## config.mk

```make
export PLATFORM = asap7
export DESIGN_NAME = mem_access_load_unit_flat
export DESIGN_NICKNAME = d
export VERILOG_FILES = /design/src/rtl/mem_access_load_unit_if.sv /design/src/rtl/mem_access_load_unit.sv /design/src/flat_wrapper.sv
export SDC_FILE = /design/constraint.sdc
export NUM_CORES = 1
export LEC_CHECK = 0
export BUFFER_PORTS_ARGS = -buffer_cell BUFx4_ASAP7_75t_R
export CAP_MARGIN = 20
export CORE_AREA = 0.8 0.8 15.3 14.1
export CORNER = BC
export CTS_CLUSTER_SIZE = 20
export DETAILED_ROUTE_END_ITERATION = 7
export DIE_AREA = 0 0 16.1 14.9
export PLACE_DENSITY_LB_ADDON = 0.05
export SLEW_MARGIN = 5
export SYNTH_ARGS = -nofsm -noshare
export SYNTH_HDL_FRONTEND = slang
export SYNTH_SLANG_ARGS = --single-unit
```

## constraint.sdc

```tcl
# times in ps, capacitances in fF
create_clock -name clk -period 240 [get_ports clk]
set_input_delay 24 -clock clk [delete_from_list [all_inputs] [get_ports clk]]
set_output_delay 24 -clock clk [all_outputs]
set_load 10 [all_outputs]
```

## src/rtl/mem_access_load_unit_if.sv

```systemverilog
// Load-unit bus bundle: LSU packet in, D-cache request/response, writeback record out.
interface mem_access_load_unit_if #(
    parameter int unsigned XLEN      = 32,
    parameter int unsigned ROB_TAG_W = 5,
    parameter int unsigned PRF_W     = 6
);
    logic                 flush;

    logic                 lsu_valid;
    logic                 lsu_ready;
    logic [XLEN-1:0]      lsu_addr;
    logic [1:0]           lsu_size;
    logic                 lsu_unsigned;
    logic [ROB_TAG_W-1:0] lsu_rob_tag;
    logic [PRF_W-1:0]     lsu_prd;

    logic                 dc_req;
    logic [XLEN-1:0]      dc_addr;
    logic                 dc_gnt;
    logic                 dc_rsp_valid;
    logic [XLEN-1:0]      dc_rsp_data;

    logic                 wb_valid;
    logic [ROB_TAG_W-1:0] wb_rob_tag;
    logic [PRF_W-1:0]     wb_prd;
    logic [XLEN-1:0]      wb_data;
    logic                 wb_misalign;

    // Pipeline / cache side: drives packets, grants and responses
    modport master (
        output flush,
        output lsu_valid, lsu_addr, lsu_size, lsu_unsigned, lsu_rob_tag, lsu_prd,
        output dc_gnt, dc_rsp_valid, dc_rsp_data,
        input  lsu_ready, dc_req, dc_addr,
        input  wb_valid, wb_rob_tag, wb_prd, wb_data, wb_misalign
    );

    // Load unit side
    modport slave (
        input  flush,
        input  lsu_valid, lsu_addr, lsu_size, lsu_unsigned, lsu_rob_tag, lsu_prd,
        input  dc_gnt, dc_rsp_valid, dc_rsp_data,
        output lsu_ready, dc_req, dc_addr,
        output wb_valid, wb_rob_tag, wb_prd, wb_data, wb_misalign
    );
endinterface

```

## src/rtl/mem_access_load_unit.sv

```systemverilog
// MemAccess-stage load engine: one outstanding load, cache access, align/extend, writeback.
module mem_access_load_unit #(
    parameter int unsigned XLEN      = 32,
    parameter int unsigned ROB_TAG_W = 5,
    parameter int unsigned PRF_W     = 6
) (
    input  logic                   clk,
    input  logic                   rst_n,
    mem_access_load_unit_if.slave  bus
);
    localparam int unsigned OFF_W  = 2;
    localparam int unsigned SIZE_W = 2;

    typedef enum logic [1:0] {
        IDLE  = 2'd0,
        REQ   = 2'd1,
        WAIT  = 2'd2,
        DRAIN = 2'd3
    } state_t;

    state_t                 state_q, state_d;

    logic [OFF_W-1:0]       off_q;
    logic [SIZE_W-1:0]      size_q;
    logic                   uns_q;
    logic [ROB_TAG_W-1:0]   tag_q;
    logic [PRF_W-1:0]       prd_q;

    logic                   dc_req_q,      dc_req_d;
    logic [XLEN-1:0]        dc_addr_q,     dc_addr_d;
    logic                   wb_valid_q,    wb_valid_d;
    logic                   wb_misalign_q, wb_misalign_d;
    logic [XLEN-1:0]        wb_data_q,     wb_data_d;
    logic [ROB_TAG_W-1:0]   wb_tag_q,      wb_tag_d;
    logic [PRF_W-1:0]       wb_prd_q,      wb_prd_d;

    logic                   lsu_ready_c;
    logic                   accept_c;
    logic                   misalign_c;
    logic                   capture_c;
    logic [XLEN-1:0]        shifted_c;
    logic [XLEN-1:0]        load_data_c;

    // Only one load in flight; a flush closes the door for the current cycle
    assign lsu_ready_c = (state_q == IDLE) && !bus.flush;
    assign accept_c    = bus.lsu_valid && lsu_ready_c;

    // Natural-alignment check on the incoming packet (size 3 behaves as word)
    always_comb begin
        misalign_c = 1'b0;
        case (bus.lsu_size)
            2'd0:    misalign_c = 1'b0;
            2'd1:    misalign_c = bus.lsu_addr[0];
            default: misalign_c = (bus.lsu_addr[1:0] != 2'b00);
        endcase
    end

    // Byte-lane alignment and sign/zero extension of the returned word
    always_comb begin
        shifted_c   = bus.dc_rsp_data >> {off_q, 3'b000};
        load_data_c = shifted_c;
        case (size_q)
            2'd0: load_data_c = uns_q ? {{(XLEN-8){1'b0}}, shifted_c[7:0]}
                                      : {{(XLEN-8){shifted_c[7]}}, shifted_c[7:0]};
            2'd1: load_data_c = uns_q ? {{(XLEN-16){1'b0}}, shifted_c[15:0]}
                                      : {{(XLEN-16){shifted_c[15]}}, shifted_c[15:0]};
            default: load_data_c = shifted_c;
        endcase
    end

    // Next-state and registered-output decode; flush outranks accept and writeback
    always_comb begin
        state_d       = state_q;
        capture_c     = 1'b0;
        dc_addr_d     = dc_addr_q;
        wb_valid_d    = 1'b0;
        wb_misalign_d = wb_misalign_q;
        wb_data_d     = wb_data_q;
        wb_tag_d      = wb_tag_q;
        wb_prd_d      = wb_prd_q;

        case (state_q)
            IDLE: begin
                if (accept_c) begin
                    capture_c = 1'b1;
                    if (misalign_c) begin
                        wb_valid_d    = 1'b1;
                        wb_misalign_d = 1'b1;
                        wb_data_d     = bus.lsu_addr;
                        wb_tag_d      = bus.lsu_rob_tag;
                        wb_prd_d      = bus.lsu_prd;
                    end else begin
                        state_d   = REQ;
                        dc_addr_d = {bus.lsu_addr[XLEN-1:2], 2'b00};
                    end
                end
            end
            REQ: begin
                if (bus.flush) begin
                    state_d = bus.dc_gnt ? DRAIN : IDLE;
                end else if (bus.dc_gnt) begin
                    state_d = WAIT;
                end
            end
            WAIT: begin
                if (bus.flush) begin
                    state_d = bus.dc_rsp_valid ? IDLE : DRAIN;
                end else if (bus.dc_rsp_valid) begin
                    state_d       = IDLE;
                    wb_valid_d    = 1'b1;
                    wb_misalign_d = 1'b0;
                    wb_data_d     = load_data_c;
                    wb_tag_d      = tag_q;
                    wb_prd_d      = prd_q;
                end
            end
            DRAIN: begin
                if (bus.dc_rsp_valid) begin
                    state_d = IDLE;
                end
            end
            default: state_d = IDLE;
        endcase

        dc_req_d = (state_d == REQ);
    end

    // State and output registers
    always_ff @(posedge clk) begin
        if (!rst_n) begin
            state_q       <= IDLE;
            dc_req_q      <= 1'b0;
            dc_addr_q     <= '0;
            wb_valid_q    <= 1'b0;
            wb_misalign_q <= 1'b0;
            wb_data_q     <= '0;
            wb_tag_q      <= '0;
            wb_prd_q      <= '0;
        end else begin
            state_q       <= state_d;
            dc_req_q      <= dc_req_d;
            dc_addr_q     <= dc_addr_d;
            wb_valid_q    <= wb_valid_d;
            wb_misalign_q <= wb_misalign_d;
            wb_data_q     <= wb_data_d;
            wb_tag_q      <= wb_tag_d;
            wb_prd_q      <= wb_prd_d;
        end
    end

    // Packet fields needed after the accept cycle
    always_ff @(posedge clk) begin
        if (!rst_n) begin
            off_q  <= '0;
            size_q <= '0;
            uns_q  <= 1'b0;
            tag_q  <= '0;
            prd_q  <= '0;
        end else if (capture_c) begin
            off_q  <= bus.lsu_addr[1:0];
            size_q <= bus.lsu_size;
            uns_q  <= bus.lsu_unsigned;
            tag_q  <= bus.lsu_rob_tag;
            prd_q  <= bus.lsu_prd;
        end
    end

    assign bus.lsu_ready   = lsu_ready_c;
    assign bus.dc_req      = dc_req_q;
    assign bus.dc_addr     = dc_addr_q;
    assign bus.wb_valid    = wb_valid_q;
    assign bus.wb_misalign = wb_misalign_q;
    assign bus.wb_data     = wb_data_q;
    assign bus.wb_rob_tag  = wb_tag_q;
    assign bus.wb_prd      = wb_prd_q;

endmodule

```

## src/flat_wrapper.sv

```systemverilog
// flat-port wrapper written by rule: the top's interface ports become plain ports
module mem_access_load_unit_flat 
#(
    parameter int unsigned XLEN      = 32,
    parameter int unsigned ROB_TAG_W = 5,
    parameter int unsigned PRF_W     = 6
)
  (clk, rst_n, bus_flush, bus_lsu_valid, bus_lsu_addr, bus_lsu_size, bus_lsu_unsigned, bus_lsu_rob_tag, bus_lsu_prd, bus_dc_gnt, bus_dc_rsp_valid, bus_dc_rsp_data, bus_lsu_ready, bus_dc_req, bus_dc_addr, bus_wb_valid, bus_wb_rob_tag, bus_wb_prd, bus_wb_data, bus_wb_misalign);
  mem_access_load_unit_if #(.XLEN(XLEN), .ROB_TAG_W(ROB_TAG_W), .PRF_W(PRF_W)) bus_i ();
  input  logic clk;
  input  logic rst_n;
  input wire logic [$bits(bus_i.flush)-1:0] bus_flush;
  input wire logic [$bits(bus_i.lsu_valid)-1:0] bus_lsu_valid;
  input wire logic [$bits(bus_i.lsu_addr)-1:0] bus_lsu_addr;
  input wire logic [$bits(bus_i.lsu_size)-1:0] bus_lsu_size;
  input wire logic [$bits(bus_i.lsu_unsigned)-1:0] bus_lsu_unsigned;
  input wire logic [$bits(bus_i.lsu_rob_tag)-1:0] bus_lsu_rob_tag;
  input wire logic [$bits(bus_i.lsu_prd)-1:0] bus_lsu_prd;
  input wire logic [$bits(bus_i.dc_gnt)-1:0] bus_dc_gnt;
  input wire logic [$bits(bus_i.dc_rsp_valid)-1:0] bus_dc_rsp_valid;
  input wire logic [$bits(bus_i.dc_rsp_data)-1:0] bus_dc_rsp_data;
  output wire logic [$bits(bus_i.lsu_ready)-1:0] bus_lsu_ready;
  output wire logic [$bits(bus_i.dc_req)-1:0] bus_dc_req;
  output wire logic [$bits(bus_i.dc_addr)-1:0] bus_dc_addr;
  output wire logic [$bits(bus_i.wb_valid)-1:0] bus_wb_valid;
  output wire logic [$bits(bus_i.wb_rob_tag)-1:0] bus_wb_rob_tag;
  output wire logic [$bits(bus_i.wb_prd)-1:0] bus_wb_prd;
  output wire logic [$bits(bus_i.wb_data)-1:0] bus_wb_data;
  output wire logic [$bits(bus_i.wb_misalign)-1:0] bus_wb_misalign;
  assign bus_i.flush = bus_flush;
  assign bus_i.lsu_valid = bus_lsu_valid;
  assign bus_i.lsu_addr = bus_lsu_addr;
  assign bus_i.lsu_size = bus_lsu_size;
  assign bus_i.lsu_unsigned = bus_lsu_unsigned;
  assign bus_i.lsu_rob_tag = bus_lsu_rob_tag;
  assign bus_i.lsu_prd = bus_lsu_prd;
  assign bus_i.dc_gnt = bus_dc_gnt;
  assign bus_i.dc_rsp_valid = bus_dc_rsp_valid;
  assign bus_i.dc_rsp_data = bus_dc_rsp_data;
  assign bus_lsu_ready = bus_i.lsu_ready;
  assign bus_dc_req = bus_i.dc_req;
  assign bus_dc_addr = bus_i.dc_addr;
  assign bus_wb_valid = bus_i.wb_valid;
  assign bus_wb_rob_tag = bus_i.wb_rob_tag;
  assign bus_wb_prd = bus_i.wb_prd;
  assign bus_wb_data = bus_i.wb_data;
  assign bus_wb_misalign = bus_i.wb_misalign;
  mem_access_load_unit #(.XLEN(XLEN), .ROB_TAG_W(ROB_TAG_W), .PRF_W(PRF_W)) u_core (.clk(clk), .rst_n(rst_n), .bus(bus_i));
endmodule
```

==> impl_metrics.toml, run 1 <==
[drt]
drcViolationCount = 0
wl_um = 1849
routedWlPerCell_um = 2.089
first_iter_violations = 138
via_per_inst = 6.875
route.vias.total = 6084
dr.pass1.iters = 5
ant_nets = 0

[timing]
min_period_over_period = 0.8868
setup_viol = 0
fmax_mhz = 4698
fin_setup_tns_ps = 0
relSlewSlack = 0.6973
finClkSkew_ps = 4.454
layout_min_cycle_time_ps = 212.8
worst_pin_slew_ps = 96.88
hold_viol = 0
drv_slew = 0
hold_ws_ps = 7.499
rsz0062_at_grt = "false"

[floorplan]
initial_core_util = 0.3897
die-area_um2 = 239.9
die_x_um = 16.10
dieHeight_um = 14.90
ios = 163
rows = 49
fp.coreArea_um2 = 191.5

[min_path]
hold_path.class = "primary input to flop"
min_from = "bus_lsu_unsigned"

[clocking]
cts_setup_buffers = 0
ctsHoldBuffers = 46
numCtsBuffers = 9
h-tree-depth = 3
cts_resized = 0
tritoncts = "built"
cts.sinks = 94
clock_latency_ps = 51
clk_pin_slew_ps = 24
cts_buffer_depth = 2
cts-root-buf = "BUFx4"

[power_and_ir_drop]
p_clk_frac = 0.262
internal-power_w = 0.0009928
pwr-share-comb = 0.301
ir_drop_v = 0.004700
p_leak_nw = 63.59
p_seq_frac = 0.438
powerDensity_mw_per_mm2 = 15610
switchingPower_w = 0.0005145
swShare = 0.3413

[worst_setup_path]
r2r-start = "u_core.state_q[0]"
crit_type = "flop to flop"
crit_path_start_kind = "flop"
critPathArrivalTime_ps = 256
critPathMaxFanout = 27
endpoint_kind = "flop"
crit_required_ps = 283
startpoint = "u_core.state_q[0]"

[final_layout]
seqCellArea_um2 = 27.41
instances_no_fill = 885
drive_above_1_share = 0.5121
multi_input_area_um2 = 38.46
area_delta_synth_final_pct = 29.45
nFillCells = 1008
num_antenna_cells = 0
nets = 866

[logic_synthesis]
netlist_top_cells_area = "DFFHQNx1 37%, OA211x2 13%, NAND2x1 8.0%"
synth-seq-cells = 94
ys.flop_type = "DFFHQNx1"
postSynthAreaPerCell_um2 = 0.1243
synth.most_common_cell = "DFFHQNx1"
synthXorXnorAreaFrac = 0.002150
yosysWarnings = 1
yosys.area_share.adder = 0
synth-seq-area-share = 0.3674
synth_area_um2 = 74.61
yosys.area.top_type_share = 0.3674
synth_comb_area_leader = "compound AO/OA/AOI/OAI gates"
synth_top_cell_by_area = "DFFHQNx1"
ys_types = 32
synthTopCellsByCount = "94 x DFFHQNx1, 89 x INVx1, 84 x OA211x2"
synth_compound_area_frac = 0.3295
postSynth.asyncResetShare = 0
yosys.area_share.simple = 0.1837
syn_inst = 600

[placement]
port_buffers = 160
gp_congestion = 0.5483
post-dp-hpwl_um = 1376
dp_cells = 823

[global_route]
grt_pass1_wl_um = 2916
grt_max_degree = 61
track_usage = 0.09419
grt_pass1_vias = 5819
overflow = 0

[run_status]
outcome = "completed"

[job]
maxCapViolations = 0
==> worst max-delay path: stages, from the launching register on <==
cell and delay (ps):
DFFHQNx1 63, NAND2x2 12, OR5x1 40, NAND2x2 32, OA211x2 30, AO32x1 17
==> layout make-up <==
| cell class | count | share of cell area |
|---|---|---|
| multi-input combinational | 361 | 0.3982 |
| sequential | 94 | 0.2838 |
| timing repair buffer | 222 | 0.2213 |
| inverter | 92 | 0.04212 |
| tap | 98 | 0.02959 |
| clock inverter | 6 | 0.01208 |
| clock buffer | 10 | 0.01193 |
| tie | 2 | 0.0009058 |
==> path summary, 6_finish.rpt <==
kind / slack (ps) / depth (start not counted) / endpoint
setup / recovery: 27 / 5 / u_core.bus.wb_data[15]
hold / removal: 7 / 3 / u_core.uns_q
setup reg to reg: 27 / 5 / u_core.bus.wb_data[15]
hold reg to reg: 47 / 2 / u_core.bus.wb_data[15]
==> layout by cell type (no fill, tap or decap), types with 3 or more instances in the layout <==
| cell type | synthesis | layout |
|---|---|---|
| BUFx4 | 0 | 169 |
| AO31x2 | 3 | 3 |
| INVx1 | 89 | 89 |
| OA211x2 | 84 | 84 |
| OA21x2 | 39 | 39 |
| NAND2x1 | 68 | 68 |
| AO21x1 | 42 | 42 |
| AND2x2 | 25 | 25 |
| AND3x1 | 28 | 28 |
| NOR2x1 | 5 | 5 |
| BUFx3 | 5 | 11 |
| AOI211x1 | 7 | 7 |
| BUFx6f | 8 | 5 |
| AO22x1 | 3 | 3 |
| DFFHQNx1 | 94 | 94 |
| NOR3x1 | 7 | 7 |
| INVx2 | 3 | 3 |
| BUFx2 | 38 | 46 |
| AOI21x1 | 24 | 24 |
| AO221x1 | 9 | 9 |
==> power by group through the flow <==
stage	clock, W	combinational [W]	sequential (W)
finish	0.000395	0.000453	0.000660
global route	0.000417	0.000470	0.000662
CTS	0.000401	0.000454	0.000660
detailed placement	0	0.000437	0.000683
global placement	0	0.000435	0.000683
floorplan	0	0.000319	0.000679
==> cells by family after synthesis <==
kind of cell    Yosys count
compound gates          215
other cells               1
xor+xnor                  1
flops                    94
buf+inv                 144
simple gates            145
==> sequential cells by signal (all words and copies together), names as in the netlist <==
| register | count |
|---|---|
| u_core.off_q | 2 |
| u_core.tag_q | 5 |
| u_core.bus.wb_data | 32 |
| u_core.bus.wb_prd | 6 |
| u_core.uns_q | 1 |
| u_core.state_q | 2 |
| u_core.size_q | 2 |
| u_core.bus.dc_addr | 30 |
| u_core.bus.dc_req | 1 |
| u_core.bus.wb_rob_tag | 5 |
| u_core.bus.wb_valid | 1 |
| u_core.prd_q | 6 |
| u_core.bus.wb_misalign | 1 |
==> stage by stage <==
step | power, W | utilization | cell area [µm²] | worst slack, ps
floorplan | 0.0009985 | - | 74.65 | 51.33
CTS | 0.001515 | 0.5044 | 96.58 | 30.01
global placement | 0.001118 | 0.4748 | 90.91 | 30.40
finish | 0.001507 | 0.5044 | 96.58 | 27.16
global route | 0.001550 | 0.5044 | 96.58 | 19.71
detailed placement | 0.001120 | 0.4748 | 90.91 | 26.11
==> layer usage <==
layer	wire length [µm]	share of wire	global-route usage
M3	857	0.46	0.1827
M4	147	0.080	0.03141
M2	772	0.42	0.2198
M7	0	0	0
M6	0	0	0
M5	72	0.039	0.02486
Note: power is estimated with default switching activity, not from simulation.
==> run 2: changes to the inputs <==
--- a/config.mk
+++ b/config.mk
@@ -9,6 +9,7 @@
 export CAP_MARGIN = 20
 export CORE_AREA = 0.8 0.8 15.3 14.1
 export CORNER = BC
+export CTS_BUF_LIST = BUFx8_ASAP7_75t_R BUFx16f_ASAP7_75t_R
 export CTS_CLUSTER_SIZE = 20
 export DETAILED_ROUTE_END_ITERATION = 7
 export DIE_AREA = 0 0 16.1 14.9
==> impl_metrics.toml, run 2 (synthesized netlist as in run 1, its figures left out) <==
[timing]
relSlewSlack = 0.7028
hold_viol = 0
min_period_over_period = 0.8876
worst_pin_slew_ps = 95.10
layout_min_cycle_time_ps = 213.0
setup_viol = 0
fin_setup_tns_ps = 0
hold_ws_ps = 5.067
finClkSkew_ps = 3.160
fmax_mhz = 4694
rsz0062_at_grt = "false"
drv_slew = 0

[floorplan]
ios = 163
die_x_um = 16.10
initial_core_util = 0.3897
rows = 49
fp.coreArea_um2 = 191.5
dieHeight_um = 14.90
die-area_um2 = 239.9

[final_layout]
layout_common_cells = "160 x BUFx4, 94 x DFFHQNx1, 89 x INVx1, 84 x OA211x2, 68 x NAND2x1"
area_delta_synth_final_pct = 25.60
nFillCells = 1010
num_antenna_cells = 0
nets = 820
stdcell_area_um2 = 93.71
largest_register_ffs = 32
multi_input_area_um2 = 38.46
drive_above_1_share = 0.4818
instances_no_fill = 839
final_common_cell = "BUFx4"
seqCellArea_um2 = 27.41

[clocking]
numCtsBuffers = 9
clock_latency_ps = 43
h-tree-depth = 3
ctsHoldBuffers = 0
cts.sinks = 94
cts_resized = 0
clk_pin_slew_ps = 16
cts-root-buf = "BUFx8"
tritoncts = "built"
cts_setup_buffers = 0
cts_buffer_depth = 2

[drt]
drcViolationCount = 0
m3WireLength_um = 841
via_per_inst = 7.092
first_iter_violations = 125
dr_wl_m4_um = 146
route.vias.total = 5950
routedWlPerCell_um = 2.198
wl_m2_um = 777
dr.pass1.iters = 5
ant_nets = 0
wl_um = 1844

[global_route]
grt_pass1_wl_um = 2852
grt_pass1_vias = 5585
grtUsagem4 = 0.03190
grt-busiest-layer = "M2"
use_m2 = 0.2190
overflow = 0
track_usage = 0.09316
m3_usage = 0.1764
grt_max_degree = 61

[placement]
post-dp-hpwl_um = 1376
post_dp_cell_area_um2 = 90.91
gp_congestion = 0.5483
port_buffers = 160
dp_cells = 823

[min_path]
hold_path.class = "primary input to flop"

[run_status]
outcome = "completed"

[power_and_ir_drop]
powerDensity_mw_per_mm2 = 16570
p_leak_nw = 62.08
ir_drop_v = 0.005729

[worst_setup_path]
crit_type = "flop to flop"
endpoint_kind = "flop"
crit_required_ps = 275
critPathMaxFanout = 27
crit_path_start_kind = "flop"
critPathArrivalTime_ps = 248

[job]
maxCapViolations = 0
## run 2: worst max-delay path, cell delays in order (launching register included)
cell and delay (ps):
DFFHQNx1 62, NAND2x2 12, OR5x1 40, NAND2x2 31, OA211x2 30, AO32x1 17
## run 2: power breakdown
part	internal, W	total, W	leakage [nW]	switching, W
sequential	0.000639	0.000663	15.4	0.0000237
combinational	0.000199	0.000437	44.7	0.000239
clock	0.000197	0.000453	2.03	0.000255
## run 2: final timing paths
kind                                               end  slack (ps)                   start  depth (start not counted)
worst min register to register  u_core.bus.wb_data[15]          47  u_core.bus.wb_data[15]                          2
worst min-delay path            u_core.bus.dc_addr[21]           5        bus_lsu_addr[21]                          2
worst max-delay path            u_core.bus.wb_data[15]          27       u_core.state_q[0]                          5
worst max register to register  u_core.bus.wb_data[15]          27       u_core.state_q[0]                          5
## run 2: per-layer routing
metal | up-vias | part of all wire
M1 | 2310 | -
M5 | 0 | 0.043
M7 | - | 0
M3 | 364 | 0.46
M2 | 3176 | 0.42
M4 | 100 | 0.079
M6 | 0 | 0
## run 2: cell type report
cell class / count / area share
timing repair buffer: 176 / 0.1923
tie: 2 / 0.0009336
clock inverter: 7 / 0.01307
clock buffer: 9 / 0.01680
tap: 98 / 0.03050
inverter: 92 / 0.04341
sequential: 94 / 0.2925
multi-input combinational: 361 / 0.4105
## run 2: through the flow
stage | setup slack, ps | total power (W) | util
6_report | 26.97 | 0.001553 | 0.4894
2_1_floorplan | 51.33 | 0.0009985 | -
4_1_cts | 29.86 | 0.001562 | 0.4894
5_1_grt | 21.31 | 0.001593 | 0.4894
3_5_place_dp | 26.11 | 0.001120 | 0.4748
3_3_place_gp | 30.40 | 0.001118 | 0.4748
==> run 3: changes to the inputs <==
--- a/config.mk
+++ b/config.mk
@@ -5,14 +5,15 @@
 export SDC_FILE = /design/constraint.sdc
 export NUM_CORES = 1
 export LEC_CHECK = 0
+export ABC_AREA = 1
 export BUFFER_PORTS_ARGS = -buffer_cell BUFx4_ASAP7_75t_R
 export CAP_MARGIN = 20
-export CORE_AREA = 0.8 0.8 15.3 14.1
+export CORE_AREA = 0.8 0.8 16.1 14.8
 export CORNER = BC
 export CTS_BUF_LIST = BUFx8_ASAP7_75t_R BUFx16f_ASAP7_75t_R
 export CTS_CLUSTER_SIZE = 20
 export DETAILED_ROUTE_END_ITERATION = 7
-export DIE_AREA = 0 0 16.1 14.9
+export DIE_AREA = 0 0 16.9 15.6
 export PLACE_DENSITY_LB_ADDON = 0.05
 export SLEW_MARGIN = 5
 export SYNTH_ARGS = -nofsm -noshare
==> constraint.sdc (replaced) <==
# times in ps, capacitances in fF
create_clock -name clk -period 240 [get_ports clk]
set_input_delay 24 -clock clk [delete_from_list [all_inputs] [get_ports clk]]
set_output_delay 24 -clock clk [all_outputs]
set_load 0.5 [all_outputs]
==> impl_metrics.toml, run 3 <==
[power_and_ir_drop]
swShare = 0.3102
switchingPower_w = 0.0004606
internal-power_w = 0.001024
powerDensity_mw_per_mm2 = 14380
p_seq_frac = 0.452
ir_drop_v = 0.005595
p_clk_frac = 0.276
pwr-share-comb = 0.272
p_leak_nw = 61.19

[timing]
setup_viol = 0
rsz0062_at_grt = "false"
fmax_mhz = 4365
relSlewSlack = 0.5971
fin_ws_ps = 10.91
min_period_over_period = 0.9546
hold_viol = 0
hold_ws_ps = 0.03705
drv_slew = 0
fin_setup_tns_ps = 0
finClkSkew_ps = 3.293
worst_pin_slew_ps = 128.9
layout_min_cycle_time_ps = 229.1

[drt]
m3WireLength_um = 826
wl_um = 1902
ant_nets = 0
wl_m2_um = 822
via_per_inst = 6.371
route.vias.total = 6116
drcViolationCount = 0
routedWlPerCell_um = 1.981
dr_wl_m4_um = 169
first_iter_violations = 80
dr.pass1.iters = 3

[worst_setup_path]
crit_path_start_kind = "flop"
crit_required_ps = 272
endpoint_kind = "flop"
crit_type = "flop to flop"
critPathArrivalTime_ps = 261
critPathMaxFanout = 37

[placement]
gp_congestion = 0.5482
post-dp-hpwl_um = 1489
port_buffers = 160
dp_slack_ps = 13.98

[clocking]
cts_resized = 0
clock_latency_ps = 43
h-tree-depth = 3
cts_buffer_depth = 2
cts-root-buf = "BUFx8"
numCtsBuffers = 9
tritoncts = "built"
cts.sinks = 94
clk_pin_slew_ps = 16

[global_route]
overflow = 0
grt_pass1_vias = 5858
grt-busiest-layer = "M2"
track_usage = 0.09001
m3_usage = 0.1605
use_m2 = 0.2189
grt_pass1_wl_um = 3013
grt_max_degree = 38
grtUsagem4 = 0.03715

[floorplan]
dieHeight_um = 15.60
initial_core_util = 0.3921
rows = 51
fp.coreArea_um2 = 210.4
die-area_um2 = 263.6
die_x_um = 16.90
ios = 163

[final_layout]
drive_above_1_share = 0.3462
nFillCells = 1145
layout_common_cells = "160 x BUFx4, 108 x INVx1, 94 x DFFHQNx1, 76 x AOI21x1, 76 x NOR2x1"
num_antenna_cells = 0
nets = 938
largest_register_ffs = 32
area_delta_synth_final_pct = 25.11
final_common_cell = "BUFx4"

[logic_synthesis]
synth-seq-cells = 94
synth_top_cell_by_area = "DFFHQNx1"
synthTopCellsByCount = "109 x INVx1, 94 x DFFHQNx1, 76 x AOI21x1, 76 x NOR2x1"
synth.most_common_cell = "INVx1"
yosys.area.top_type_share = 0.3322
postSynthAreaPerCell_um2 = 0.1194
synth_area_um2 = 82.51
syn_inst = 691
synth-seq-area-share = 0.3322
yosysWarnings = 1
ys_types = 30
ys.flop_type = "DFFHQNx1"
postSynth.asyncResetShare = 0
netlist_top_cells_area = "DFFHQNx1 33%, AOI21x1 11%, NOR2x1 8.1%"

[job]
maxCapViolations = 0

[min_path]
hold_path.class = "primary input to flop"

[run_status]
outcome = "completed"
## run 3: changes by cell type after synthesis, sizes merged, moves of 14 or more
| cell | before | now |
|---|---|---|
| INV | 92 | 112 |
| AOI21 | 24 | 76 |
| OA211 | 84 | 5 |
| OAI21 | 1 | 41 |
| AND3 | 28 | 5 |
| OR2 | 2 | 16 |
| AOI211 | 7 | 33 |
| OA21 | 39 | 16 |
| NOR2 | 5 | 88 |
| AO21 | 42 | 61 |
## run 3: worst paths after layout
kind                                           start                      to  slack (ps)  cells past startpoint
worst max register to register     u_core.state_q[1]  u_core.bus.wb_data[12]          11                      7
worst max-delay path               u_core.state_q[1]  u_core.bus.wb_data[12]          11                      7
worst min-delay path                bus_lsu_addr[27]  u_core.bus.dc_addr[27]        0.04                      3
worst min register to register  u_core.bus.wb_prd[1]    u_core.bus.wb_prd[1]          36                      1
## run 3: cells by family (layout without fill, tap and decap cells)
group / Yosys count / after routing / synth area share
buffers and inverters: 161 / 327 / 0.1104
other: 1 / 2 / 0.0005301
AND/OR/NAND/NOR: 200 / 200 / 0.2244
AO/OA/AOI/OAI: 234 / 234 / 0.3304
flip-flops: 94 / 94 / 0.3322
XOR/XNOR: 1 / 1 / 0.001944
## run 3: cell type report
type / count / area [µm²] / share of cell area
Clock inverter: 6 / 0.4666 / 0.004520
Tie cell: 2 / 0.08748 / 0.0008475
Sequential cell: 94 / 27.41 / 0.2655
Clock buffer: 9 / 1.575 / 0.01525
Multi-Input combinational cell: 435 / 45.94 / 0.4451
Tap cell: 102 / 2.974 / 0.02881
Inverter: 112 / 5.059 / 0.04901
Timing Repair Buffer: 200 / 19.71 / 0.1910
## run 3: per-layer routing
| layer | vias up | share of wire |
|---|---|---|
| M1 | 2519 | - |
| M2 | 3209 | 0.43 |
| M3 | 294 | 0.43 |
| M4 | 94 | 0.089 |
| M5 | 0 | 0.044 |
| M6 | 0 | 0 |
| M7 | - | 0 |
## run 3: what timing repair did
item	CTS	global route
setup buffers	0	0
hold buffers	6	14
endpoints found under the hold margin	6	14
## run 3: critical path, stage by stage, from the launching register on
cell	delay (ps)
DFFHQNx1	47
INVx1	13
NAND2x1	14
BUFx3	47
INVx1	55
OAI21x1	15
OAI21x1	9
AOI21x1	9
## run 3: power by group through the flow
stage               Clock (W)  Sequential, W  Combinational, W
CTS                  0.000419       0.000673          0.000402
global placement            0       0.000692          0.000398
global route         0.000437       0.000674          0.000424
finish               0.000410       0.000672          0.000403
floorplan                   0       0.000688          0.000269
detailed placement          0       0.000692          0.000399
## run 3: metrics by stage
step             util  power [W]  cells  cell area, µm²
2_1_floorplan       -  0.0009572    692           82.55
3_3_place_gp   0.4739   0.001090    925           99.73
3_5_place_dp   0.4739   0.001091    925           99.73
4_1_cts        0.4857   0.001494    946           102.2
5_1_grt        0.4905   0.001535    960           103.2
6_report       0.4905   0.001485    960           103.2
